<file path="config.mk">
export PLATFORM = ihp-sg13g2
export DESIGN_NAME = cpu_bus_serializer
export DESIGN_NICKNAME = d
export VERILOG_FILES = /design/src/rtl/cpu_bus_serializer.sv
export SDC_FILE = /design/constraint.sdc
export NUM_CORES = 1
export LEC_CHECK = 0
export ABC_AREA = 0
export BUFFER_PORTS_ARGS = -buffer_cell sg13g2_buf_2
export CORE_ASPECT_RATIO = 0.7
export CORE_UTILIZATION = 50
export CTS_CLUSTER_SIZE = 7
export DETAILED_ROUTE_END_ITERATION = 7
export PLACE_DENSITY = 0.79
export SLEW_MARGIN = 20
export SYNTH_ARGS = -nofsm -noshare
export SYNTH_HDL_FRONTEND = slang
export SYNTH_SLANG_ARGS = --single-unit
export TNS_END_PERCENT = 1
</file>
<file path="constraint.sdc">
create_clock -name clk -period 1.1 [get_ports clk]
set_clock_uncertainty 0.1 [all_clocks]
set_input_delay 0.11 -clock clk [delete_from_list [all_inputs] [get_ports clk]]
set_output_delay 0.11 -clock clk [all_outputs]
set_load 0.02 [all_outputs]
</file>
<file path="src/rtl/cpu_bus_serializer.sv">
// Serializes a parallel CPU read/write onto a PORT_W pin bus as ADDR, CMD, WDATA, WAIT, RDATA beats.
// Latency accept->ack: AB+1+DB+W+1 cycles. The device stalls via pin_ready in WAIT; the CPU holds until cpu_ack.
module cpu_bus_serializer #(
    parameter int ADDR_W  = 32,
    parameter int DATA_W  = 32,
    parameter int PORT_W  = 8,
    parameter int TIMEOUT = 15
) (
    input  logic              clk,
    input  logic              rst,
    input  logic              cpu_req,
    input  logic              cpu_we,
    input  logic [ADDR_W-1:0] cpu_addr,
    input  logic [DATA_W-1:0] cpu_wdata,
    output logic [DATA_W-1:0] cpu_rdata,
    output logic              cpu_ack,
    output logic              cpu_err,
    output logic              cpu_busy,
    output logic [PORT_W-1:0] pin_addr,
    output logic              pin_frame,
    output logic              pin_we,
    output logic [PORT_W-1:0] pin_dout,
    output logic [PORT_W-1:0] pin_oe,
    input  logic [PORT_W-1:0] pin_din,
    input  logic              pin_ready
);

    localparam int AB  = ADDR_W / PORT_W;
    localparam int DB  = DATA_W / PORT_W;
    localparam int MB  = (AB > DB) ? AB : DB;
    localparam int BCW = (MB > 1) ? $clog2(MB) : 1;
    localparam int WCW = (TIMEOUT > 1) ? $clog2(TIMEOUT) : 1;

    localparam logic [BCW-1:0] A_LAST = BCW'(AB - 1);
    localparam logic [BCW-1:0] D_LAST = BCW'(DB - 1);
    localparam logic [WCW-1:0] W_LAST = WCW'((TIMEOUT > 0) ? TIMEOUT - 1 : 0);

    localparam logic [2:0] S_IDLE  = 3'd0;
    localparam logic [2:0] S_ADDR  = 3'd1;
    localparam logic [2:0] S_CMD   = 3'd2;
    localparam logic [2:0] S_WDATA = 3'd3;
    localparam logic [2:0] S_WAIT  = 3'd4;
    localparam logic [2:0] S_RDATA = 3'd5;
    localparam logic [2:0] S_DONE  = 3'd6;

    logic [2:0]        state, state_nxt;
    logic [BCW-1:0]    beat;
    logic [WCW-1:0]    wait_cnt;
    logic              we_q, err_q, timeout_hit;
    logic [ADDR_W-1:0] addr_q;
    logic [DATA_W-1:0] wdata_q, rdata_q;

    always_comb begin
        state_nxt   = state;
        timeout_hit = 1'b0;
        case (state)
            S_IDLE:  if (cpu_req) state_nxt = S_ADDR;
            S_ADDR:  if (beat == A_LAST) state_nxt = S_CMD;
            S_CMD:   state_nxt = we_q ? S_WDATA : S_WAIT;
            S_WDATA: if (beat == D_LAST) state_nxt = S_WAIT;
            S_WAIT: begin
                // Ready wins over a timeout landing in the same cycle.
                if (pin_ready) begin
                    state_nxt = we_q ? S_DONE : S_RDATA;
                end else if (TIMEOUT > 0 && wait_cnt == W_LAST) begin
                    state_nxt   = S_DONE;
                    timeout_hit = 1'b1;
                end
            end
            S_RDATA: if (beat == D_LAST) state_nxt = S_DONE;
            S_DONE:  state_nxt = S_IDLE;
            default: state_nxt = S_IDLE;
        endcase
    end

    always_ff @(posedge clk) begin
        if (rst) begin
            state    <= S_IDLE;
            beat     <= '0;
            wait_cnt <= '0;
            we_q     <= 1'b0;
            err_q    <= 1'b0;
            addr_q   <= '0;
            wdata_q  <= '0;
            rdata_q  <= '0;
        end else begin
            state    <= state_nxt;
            beat     <= (state_nxt != state) ? '0 : beat + 1'b1;
            wait_cnt <= (state == S_WAIT && state_nxt == S_WAIT) ? wait_cnt + 1'b1 : '0;
            if (state == S_IDLE && cpu_req) begin
                we_q    <= cpu_we;
                addr_q  <= cpu_addr;
                wdata_q <= cpu_wdata;
                rdata_q <= '0;
                err_q   <= 1'b0;
            end
            if (timeout_hit) err_q <= 1'b1;
            if (state == S_RDATA) rdata_q[int'(beat)*PORT_W +: PORT_W] <= pin_din;
        end
    end

    assign cpu_busy  = (state != S_IDLE);
    assign cpu_ack   = (state == S_DONE);
    assign cpu_err   = cpu_ack && err_q;
    assign cpu_rdata = (cpu_ack && !we_q && !err_q) ? rdata_q : '0;
    assign pin_frame = (state != S_IDLE) && (state != S_DONE);
    assign pin_we    = we_q && (state == S_CMD || state == S_WDATA || state == S_WAIT);
    assign pin_addr  = (state == S_ADDR) ? addr_q[int'(beat)*PORT_W +: PORT_W] : '0;
    assign pin_dout  = (state == S_WDATA) ? wdata_q[int'(beat)*PORT_W +: PORT_W] : '0;
    assign pin_oe    = (state == S_WDATA) ? '1 : '0;

endmodule
</file>
==> qor.yml, run 1 <==
seq_area_frac_synth: 0.505
synth_top_area_frac: 0.505
crit_fanout: 7
r2r_slack_ns: -0.20
dr.pass1.iters: 4
drv_fanout: 1
syn_inst: 594
dr_wl_metal4_microns: 1370
routedLengthmetal2_microns: 14500
place_congestion: 0.546
slowest_delay_ns: 0.21
fin_total_pwr_mw: 9.96
worst-path-buf-inv: 3
antenna_cells: 0
coreArea_sq_um: 20100
cp_top_family: "buffers and inverters"
maxCapViolCount: 0
rows: 31
cp.required_ns: 0.89
wl_per_cell_microns: 26.7
clockBufferDepth: 2
worstSkewPairLatency_ns: 0.30
p_sw_mw: 1.67
setup_viol: 162
layout_commonest_cell: "nand2_1"
leakagePower_nw: 454
n_fill_cell: 770
die_w_microns: 207
vdd_ir_drop_max_mv: 10.4
start_util: 0.515
cts_made_buffers: 17
ys_ff_latch: 107
worstMarginPinSlew_ns: 0.246
max_clock_freq_ghz: 0.751
critPathSlowestCell: "dfrbpq_2"
ys.flop_type: "dfrbpq_1"
cts_root_buf: "buf_8"
drv_slew: 0
pwr-share-comb: 0.112
r2r-end: "rdata_q[10]"
fin_crit_ns: 1.33
boundaryPins: 138
nNetsFinal: 1057
avgViaCountPerCell: 5.60
grt_usage: 0.110
cpMostUsedCell: "buf_8"
io_buffers: 137
cp-end-kind: "primary output"
die_h_microns: 156
areaGrowthSynthToFinish_pct: 47.9
clkSlewWorstSetupHoldPaths_ns: 0.03
most-common-layout-cells: "153 x nand2_1, 148 x buf_2, 107 x tiehi, 102 x dfrbpq_1, 74 x dlygate4sd3_1"
cts_tree: "done"
cp.arrival_ns: 1.12
pwr-share-seq: 0.555
violations: "max-fanout violations, negative setup slack"
crit_start: "state[2]"
synthDistinctLibCells: 32
cp.depth: 6
antenna_found_initial: 0
rsz0062_at_grt: "true"
drc: 0
avgSynthCellArea_sq_um: 17.5
cts.htree.levels: 4
timing_hold_violations_final: 0
drtAntennaViolNets: 0
reg2reg_depth: 9
drtIter0Drc: 414
syn-cell-area_sq_um: 10400
grt_max_degree: 17
clockPowerShare: 0.333
gr-total-overflow: 0
intPower_mw: 8.29
grt_pass1_wl_microns: 40200
layout_setup_ws_ns: -0.232
dp_hpwl_microns: 18500
start_kind: "flip-flop"
whs_ns: 0.0640
well_tap_count: 0
yosys-top-cells-area: "dfrbpq_1 50%, nand2_1 11%, a21oi_1 6.3%, mux4_1 5.9%, a21oi_2 4.5%"
max_slew_margin: 0.902
path_class: "flip-flop to primary output"
metal3WireLength_microns: 10300
hold_class: "input pin to flip-flop"
outcome: "finished, violations left"
yosys_warnings: 1
via_count: 5500
rr_startpoint: "state[2]"
period_share: 1.21
cts.sinks: 107
yosysTopAreaCell: "dfrbpq_1"
first_global_vias: 5665
worstPathCellList: "nand2_2, nor4_2, buf_8, buf_8, and2_2, buf_8"
power_per_cell_area_nw_per_um2: 649
switching_share: 0.168
drive_above_1_share: 0.295
die-area_sq_um: 32200
crit_path_end: "cpu_rdata[15]"
wl_microns: 26200
==> Yosys cell counts (4+ instances only) <==
cell type,n
a21oi_2,32
nor2b_1,12
buf_4,14
mux4_1,16
dfrbpq_1,107
nand2_1,158
buf_8,11
and2_1,45
buf_1,20
buf_2,8
nor2_1,8
inv_1,5
nand4_1,6
nand3_1,38
nor3_2,4
nand2_2,11
a21oi_1,72
==> worst min-delay path by stage <==
stage	from	endpoint	slack [ns]	cells past startpoint
after global routing	pin_ready	wait_cnt[2]	0.06	5
final	pin_ready	wait_cnt[0]	0.06	5
after floorplan	cpu_addr[8]	addr_q[8]	0.12	2
after detailed placement	cpu_wdata[14]	wdata_q[14]	0.18	3
after global placement	cpu_wdata[20]	wdata_q[20]	0.18	3
after CTS	pin_ready	wait_cnt[0]	0.04	5
==> registers in the layout, summed over array words and instances (netlist names) <==
signal and count:
addr_q 32, rdata_q 32, wdata_q 32, err_q 1, state 3, we_q 1, beat 2, wait_cnt 4
==> area by class of cell <==
type	count	area, sq um	area share
clock inverter	5	27.2	0.00177
timing repair buffer	316	4150	0.270
sequential	107	5250	0.342
tie	107	777	0.0506
inverter	6	36.3	0.00236
clock buffer	17	749	0.0488
multi-input combinational	425	4360	0.284
==> routing by layer <==
layer	part of all wire	up-vias	global-route usage
Metal1	-	2763	-
Metal2	0.55	2512	0.298
Metal3	0.39	220	0.156
Metal4	0.052	5	0.00180
Metal5	0.0019	-	0
==> power by group through the flow <==
| stage | combinational (mW) | sequential (mW) | clock, mW |
|---|---|---|---|
| after floorplan | 0.560 | 5.54 | 0 |
| after global placement | 0.838 | 5.56 | 0 |
| after detailed placement | 0.864 | 5.57 | 0 |
| after CTS | 1.07 | 5.52 | 3.36 |
| after global routing | 1.19 | 5.53 | 3.51 |
| final | 1.12 | 5.52 | 3.32 |
==> worst register-to-register path, stage by stage (launching register included) <==
cell and delay [ns]:
dfrbpq_2 0.20, buf_1 0.07, buf_1 0.07, nand2b_1 0.14
or2_2 0.21, buf_8 0.11, buf_16 0.08, buf_8 0.08
nand3_1 0.06, a21oi_2 0.07
==> cells by family (layout without fill, tap and decap cells) <==
kind of cell           count (synthesis)  count (layout)  share of synthesized area
XOR/XNOR                               4               4                    0.00559
buffers and inverters                 61             344                     0.0776
other                                  1             107                   0.000699
AO/OA/AOI/OAI                        110             110                      0.114
multiplexers                          16              16                     0.0587
AND/OR/NAND/NOR                      295             295                      0.238
flip-flops                           107             107                      0.505
==> per-stage QoR <==
step	setup TNS [ns]	utilization	std cells	area, sq um	setup slack, ns
finish	-25.14	0.763	983	15400	-0.232
global route	-38.24	0.763	983	15400	-0.309
CTS	-18.54	0.756	981	15200	-0.287
detailed placement	-5.51	0.640	881	12900	-0.215
global placement	-0.260	0.639	879	12900	-0.0722
floorplan	0	-	700	11200	0.00296
==> timing repair <==
item                                    in CTS  in global routing
cloned                                       0                  0
hold buffers                                74                  0
resized for setup                           49                 12
setup buffers                                4                  2
endpoints found under the setup margin     156                168
hold endpoints to repair                   100                  0
pin swaps                                   34                  3
(Power assumes the default switching activity.)
==> run 2: changes to the inputs <==
--- a/config.mk
+++ b/config.mk
@@ -12,6 +12,7 @@
 export CTS_CLUSTER_SIZE = 7
 export DETAILED_ROUTE_END_ITERATION = 7
 export PLACE_DENSITY = 0.79
+export REMOVE_ABC_BUFFERS = 1
 export SLEW_MARGIN = 20
 export SYNTH_ARGS = -nofsm -noshare
 export SYNTH_HDL_FRONTEND = slang
==> run 2 against run 1 <==
  * Utilization decreased by 0.43 points
  * Critical path depth is the same
  * Non-clock buffer count is the same
  * Sequential share of layout area is 0.20 points higher
  * Global-route usage grew 0.13 points
  * The run still ends with max-fanout violations, negative setup slack unresolved
  * Combinational power barely moved
  * Sequential power about the same
  * Final cell count is the same
  * Hold slack got worse by 0.035 ns
  * Routed wire length rose by 1.9%
  * Largest power group unchanged
==> qor.yml, run 2 (synthesis gave the netlist of run 1 again) <==
cts.sinks: 107
period_share: 1.22
cts.htree.levels: 4
place_congestion: 0.593
most-common-layout-cells: "155 x nand2_1, 147 x buf_2, 107 x tiehi, 102 x dfrbpq_1, 73 x dlygate4sd3_1"
fin_crit_ns: 1.34
antenna_found_initial: 0
boundaryPins: 138
place_inst: 876
holdPathStages: 5
via_count: 5571
dr_wl_metal4_microns: 1180
drv_fanout: 1
grt_max_degree: 17
vdd_ir_drop_max_mv: 14.1
r2r-end: "rdata_q[11]"
first_global_vias: 5638
drtAntennaViolNets: 0
power_per_cell_area_nw_per_um2: 651
worstHoldStart: "pin_ready"
coreArea_sq_um: 20100
well_tap_count: 0
drv_slew: 0
worstPathCellList: "buf_2, nor2b_2, and2_1, buf_8, and2_1, buf_2"
critPathSlowestCell: "dfrbpq_2"
r2r_slack_ns: -0.21
gr-total-overflow: 0
antenna_cells: 0
metal3WireLength_microns: 10600
grt_pass1_wl_microns: 40700
max_slew_margin: 0.898
timing_hold_violations_final: 0
io_buffers: 137
wl_microns: 26700
cp_top_family: "simple AND/OR/NAND/NOR gates"
setup_viol: 161
layout_setup_ws_ns: -0.240
layout_commonest_cell: "nand2_1"
rsz0062_at_grt: "true"
wl_per_cell_microns: 27.1
start_kind: "flip-flop"
reg2reg_depth: 8
n_fill_cell: 819
final_cells: 983
maxCapViolCount: 0
place_area_sq_um: 12900
cp.required_ns: 0.89
max_clock_freq_ghz: 0.746
stdcell_area_sq_um: 15300
nNetsFinal: 1057
outcome: "finished, violations left"
hold_class: "input pin to flip-flop"
largestRegisters: "addr_q: 32 flops, rdata_q: 32 flops, wdata_q: 32 flops"
cts_made_buffers: 17
die_w_microns: 207
path_class: "flip-flop to primary output"
start_util: 0.515
grt_usage: 0.111
areaGrowthSynthToFinish_pct: 47.1
cts_root_buf: "buf_8"
worstSkewPairLatency_ns: 0.30
clkSlewWorstSetupHoldPaths_ns: 0.03
crit_fanout: 8
drtIter0Drc: 361
worst-path-buf-inv: 3
avgViaCountPerCell: 5.67
clockBufferDepth: 2
dp_hpwl_microns: 18000
worstMarginPinSlew_ns: 0.256
drc: 0
dr.pass1.iters: 5
slowest_delay_ns: 0.19
die_h_microns: 156
cp.arrival_ns: 1.13
leakagePower_nw: 447
drive_above_1_share: 0.294
whs_endpoint: "wait_cnt[3]"
rr_startpoint: "state[0]"
cp-end-kind: "primary output"
routedLengthmetal2_microns: 14800
rows: 31
cts_tree: "done"
violations: "max-fanout violations, negative setup slack"
die-area_sq_um: 32200
-- run 2: cell types whose count changed in the layout (fill, tap and decap cells not counted), sizes merged --
cell | previous run | this run
dlygate4sd3 | 74 | 73
buf | 259 | 260
-- run 2: cell type report --
type                            count  area [sq um]  area share
Clock buffer                       17           749      0.0491
Clock inverter                      5          27.2     0.00178
Inverter                            6          36.3     0.00238
Multi-Input combinational cell    425          4360       0.286
Sequential cell                   107          5250       0.344
Tie cell                          107           777      0.0509
Timing Repair Buffer              316          4070       0.266
-- run 2: repair_timing --
item                       in CTS  in global routing
setup buffers                   8                  4
pin swaps                      22                  1
cloned                          0                  0
hold buffers                   73                  0
resized for setup              38                 15
hold endpoints to repair       97                  0
setup endpoints to repair     156                163
-- run 2: power by group --
group / switching (mW) / total (mW) / internal, mW
combinational: 0.480 / 1.10 / 0.625
sequential: 0.0598 / 5.52 / 5.46
clock: 1.13 / 3.32 / 2.19
-- run 2: worst max path at each step --
stage	from	endpoint	cells after the start
2_1_floorplan	state[2]	rdata_q[0]	4
3_3_place_gp	state[2]	rdata_q[1]	6
3_5_place_dp	state[2]	rdata_q[16]	6
4_1_cts	state[1]	cpu_rdata[9]	6
5_1_grt	state[0]	cpu_rdata[5]	6
6_report	state[0]	pin_addr[0]	6
-- run 2: worst register-to-register path, stage by stage, from the launching register on --
cell and delay [ns]:
dfrbpq_2 0.19, buf_2 0.09, buf_2 0.09, or2_1 0.09, or2_1 0.13, buf_4 0.14, buf_2 0.12, nand3_1 0.13
a21oi_2 0.09
-- run 2: through the flow --
step / total power, mW / worst slack, ns / util / hold slack, ns / setup TNS [ns]
finish: 9.94 / -0.240 / 0.758 / 0.0287 / -26.50
global route: 10.2 / -0.314 / 0.758 / 0.0374 / -36.92
CTS: 9.92 / -0.270 / 0.752 / 0.0126 / -20.71
detailed placement: 6.43 / -0.137 / 0.640 / 0.186 / -5.53
global placement: 6.40 / -0.0607 / 0.640 / 0.181 / -0.715
floorplan: 5.97 / -0.932 / - / 0.0599 / -103.12
-- run 2: layer usage --
layer	part of all wire	global-route usage	vias up
Metal4	0.044	0.00375	4
Metal1	-	-	2757
Metal2	0.55	0.299	2577
Metal3	0.40	0.159	233
Metal5	0.0021	0	-
==> run 3: changes to the inputs <==
--- a/config.mk
+++ b/config.mk
@@ -11,7 +11,7 @@
 export CORE_UTILIZATION = 50
 export CTS_CLUSTER_SIZE = 7
 export DETAILED_ROUTE_END_ITERATION = 7
-export PLACE_DENSITY = 0.79
+export PLACE_DENSITY_LB_ADDON = 0.05
 export REMOVE_ABC_BUFFERS = 1
 export SLEW_MARGIN = 20
 export SYNTH_ARGS = -nofsm -noshare
==> run 3 against run 2 <==
  * Largest power group unchanged
  * Critical endpoint is now pin_addr[4]
  * The flow still finishes with violations (max-fanout violations, negative setup slack)
  * Global-route usage is 1.1 points lower
  * Sequential share of layout area decreased by 0.38 points
  * Largest cell class unchanged
  * Critical path depth did not move
==> qor.yml, run 3 (synthesis gave the netlist of run 1 again) <==
coreArea_sq_um: 20100
antenna_cells: 0
n_fill_cell: 852
path_class: "flip-flop to primary output"
die_w_microns: 207
rsz0062_at_grt: "true"
rr_startpoint: "state[1]"
worstMarginPinSlew_ns: 0.239
largestRegisters: "addr_q: 32 flops, rdata_q: 32 flops, wdata_q: 32 flops"
areaGrowthSynthToFinish_pct: 48.7
fin_crit_ns: 1.36
cts.sinks: 107
p_sw_mw: 1.67
setup_viol: 145
wl_per_cell_microns: 24.3
cts.htree.levels: 4
cts_tree: "done"
drtIter0Drc: 214
reg2reg_depth: 8
nNetsFinal: 1058
most-common-layout-cells: "155 x buf_2, 132 x nand2_1, 107 x tiehi, 102 x dfrbpq_1, 74 x dlygate4sd3_1"
crit_start: "state[1]"
multiInputGateArea_sq_um: 4550
clkSlewWorstSetupHoldPaths_ns: 0.03
place_congestion: 0.515
drc: 0
timing_hold_violations_final: 0
power_per_cell_area_nw_per_um2: 645
intPower_mw: 8.28
io_buffers: 137
outcome: "finished, violations left"
clockPowerShare: 0.335
cp-end-kind: "primary output"
drive_above_1_share: 0.342
violations: "max-fanout violations, negative setup slack"
holdPathStages: 5
fin_total_pwr_mw: 9.96
die_h_microns: 156
hold_class: "input pin to flip-flop"
switching_share: 0.168
clockBufferDepth: 2
r2r_slack_ns: -0.05
grt_usage: 0.101
vdd_ir_drop_max_mv: 13.4
cts_made_buffers: 17
layout_commonest_cell: "buf_2"
maxCapViolCount: 0
cp.required_ns: 0.89
drv_fanout: 1
layout_setup_ws_ns: -0.260
drv_slew: 0
crit_fanout: 8
pwr-share-seq: 0.555
via_count: 5183
grt_pass1_wl_microns: 37300
leakagePower_nw: 429
period_share: 1.24
antenna_found_initial: 0
boundaryPins: 138
crit_path_end: "pin_addr[4]"
rows: 31
pwr-share-comb: 0.111
max_clock_freq_ghz: 0.736
regArea_sq_um: 5250
dp_hpwl_microns: 17900
start_kind: "flip-flop"
drtAntennaViolNets: 0
cts_root_buf: "buf_8"
first_global_vias: 5598
gr-total-overflow: 0
die-area_sq_um: 32200
finalSetupTns_ns: -14.53
well_tap_count: 0
r2r-end: "addr_q[7]"
cp.arrival_ns: 1.15
wl_microns: 23900
max_slew_margin: 0.905
start_util: 0.515
grt_max_degree: 17
worstSkewPairLatency_ns: 0.30
avgViaCountPerCell: 5.27
dr.pass1.iters: 4
run 3: how the worst min path moves through the flow:
| stage | endpoint | start | slack (ns) |
|---|---|---|---|
| 6_report | err_q | pin_ready | 0.07 |
| 5_1_grt | wait_cnt[0] | pin_ready | 0.06 |
| 4_1_cts | wait_cnt[0] | pin_ready | 0.05 |
| 3_5_place_dp | addr_q[12] | cpu_addr[12] | 0.18 |
| 3_3_place_gp | addr_q[14] | cpu_addr[14] | 0.18 |
| 2_1_floorplan | rdata_q[0] | rst | 0.06 |
run 3: final cells by class:
type                            count  area share
Clock buffer                       17      0.0485
Inverter                            6     0.00235
Multi-Input combinational cell    425       0.295
Clock inverter                      5     0.00176
Sequential cell                   107       0.340
Timing Repair Buffer              317       0.262
Tie cell                          107      0.0503
run 3: power by group through the flow:
| stage | Clock (mW) | Combinational (mW) | Sequential (mW) |
|---|---|---|---|
| after floorplan | 0 | 0.395 | 5.58 |
| after global placement | 0 | 0.787 | 5.56 |
| after detailed placement | 0 | 0.802 | 5.57 |
| after CTS | 3.38 | 1.02 | 5.52 |
| after global routing | 3.52 | 1.18 | 5.53 |
| final | 3.33 | 1.10 | 5.52 |
run 3: timing repair:
action	4_1_cts	5_1_grt
hold buffers	74	0
setup buffers	3	0
endpoints found under the hold margin	97	0
gates resized for setup	47	63
pin swaps	48	5
endpoints found under the setup margin	151	162
run 3: layer usage:
metal   GRT usage  wire length [microns]  vias up
Metal1          -                      -     2763
Metal3      0.160                  10600       62
Metal2      0.252                  12900     2358
Metal4          0                    405        0
Metal5          0                      0        -
run 3: worst max-delay path, stage by stage (launching register included):
cell      delay (ns)
dfrbpq_2        0.20
buf_1           0.10
nor2b_2         0.11
and2_2          0.14
buf_8           0.09
and2_1          0.10
buf_2           0.11
run 3: stage by stage:
| step | setup WS (ns) | std cells | util | cell area [sq um] | hold slack (ns) |
|---|---|---|---|---|---|
| floorplan | -0.932 | 645 | - | 10400 | 0.0599 |
| global placement | -0.0442 | 885 | 0.637 | 12800 | 0.179 |
| detailed placement | -0.0679 | 885 | 0.637 | 12800 | 0.184 |
| CTS | -0.277 | 984 | 0.751 | 15100 | 0.0491 |
| global route | -0.333 | 984 | 0.767 | 15400 | 0.0553 |
| finish | -0.260 | 984 | 0.767 | 15400 | 0.0663 |
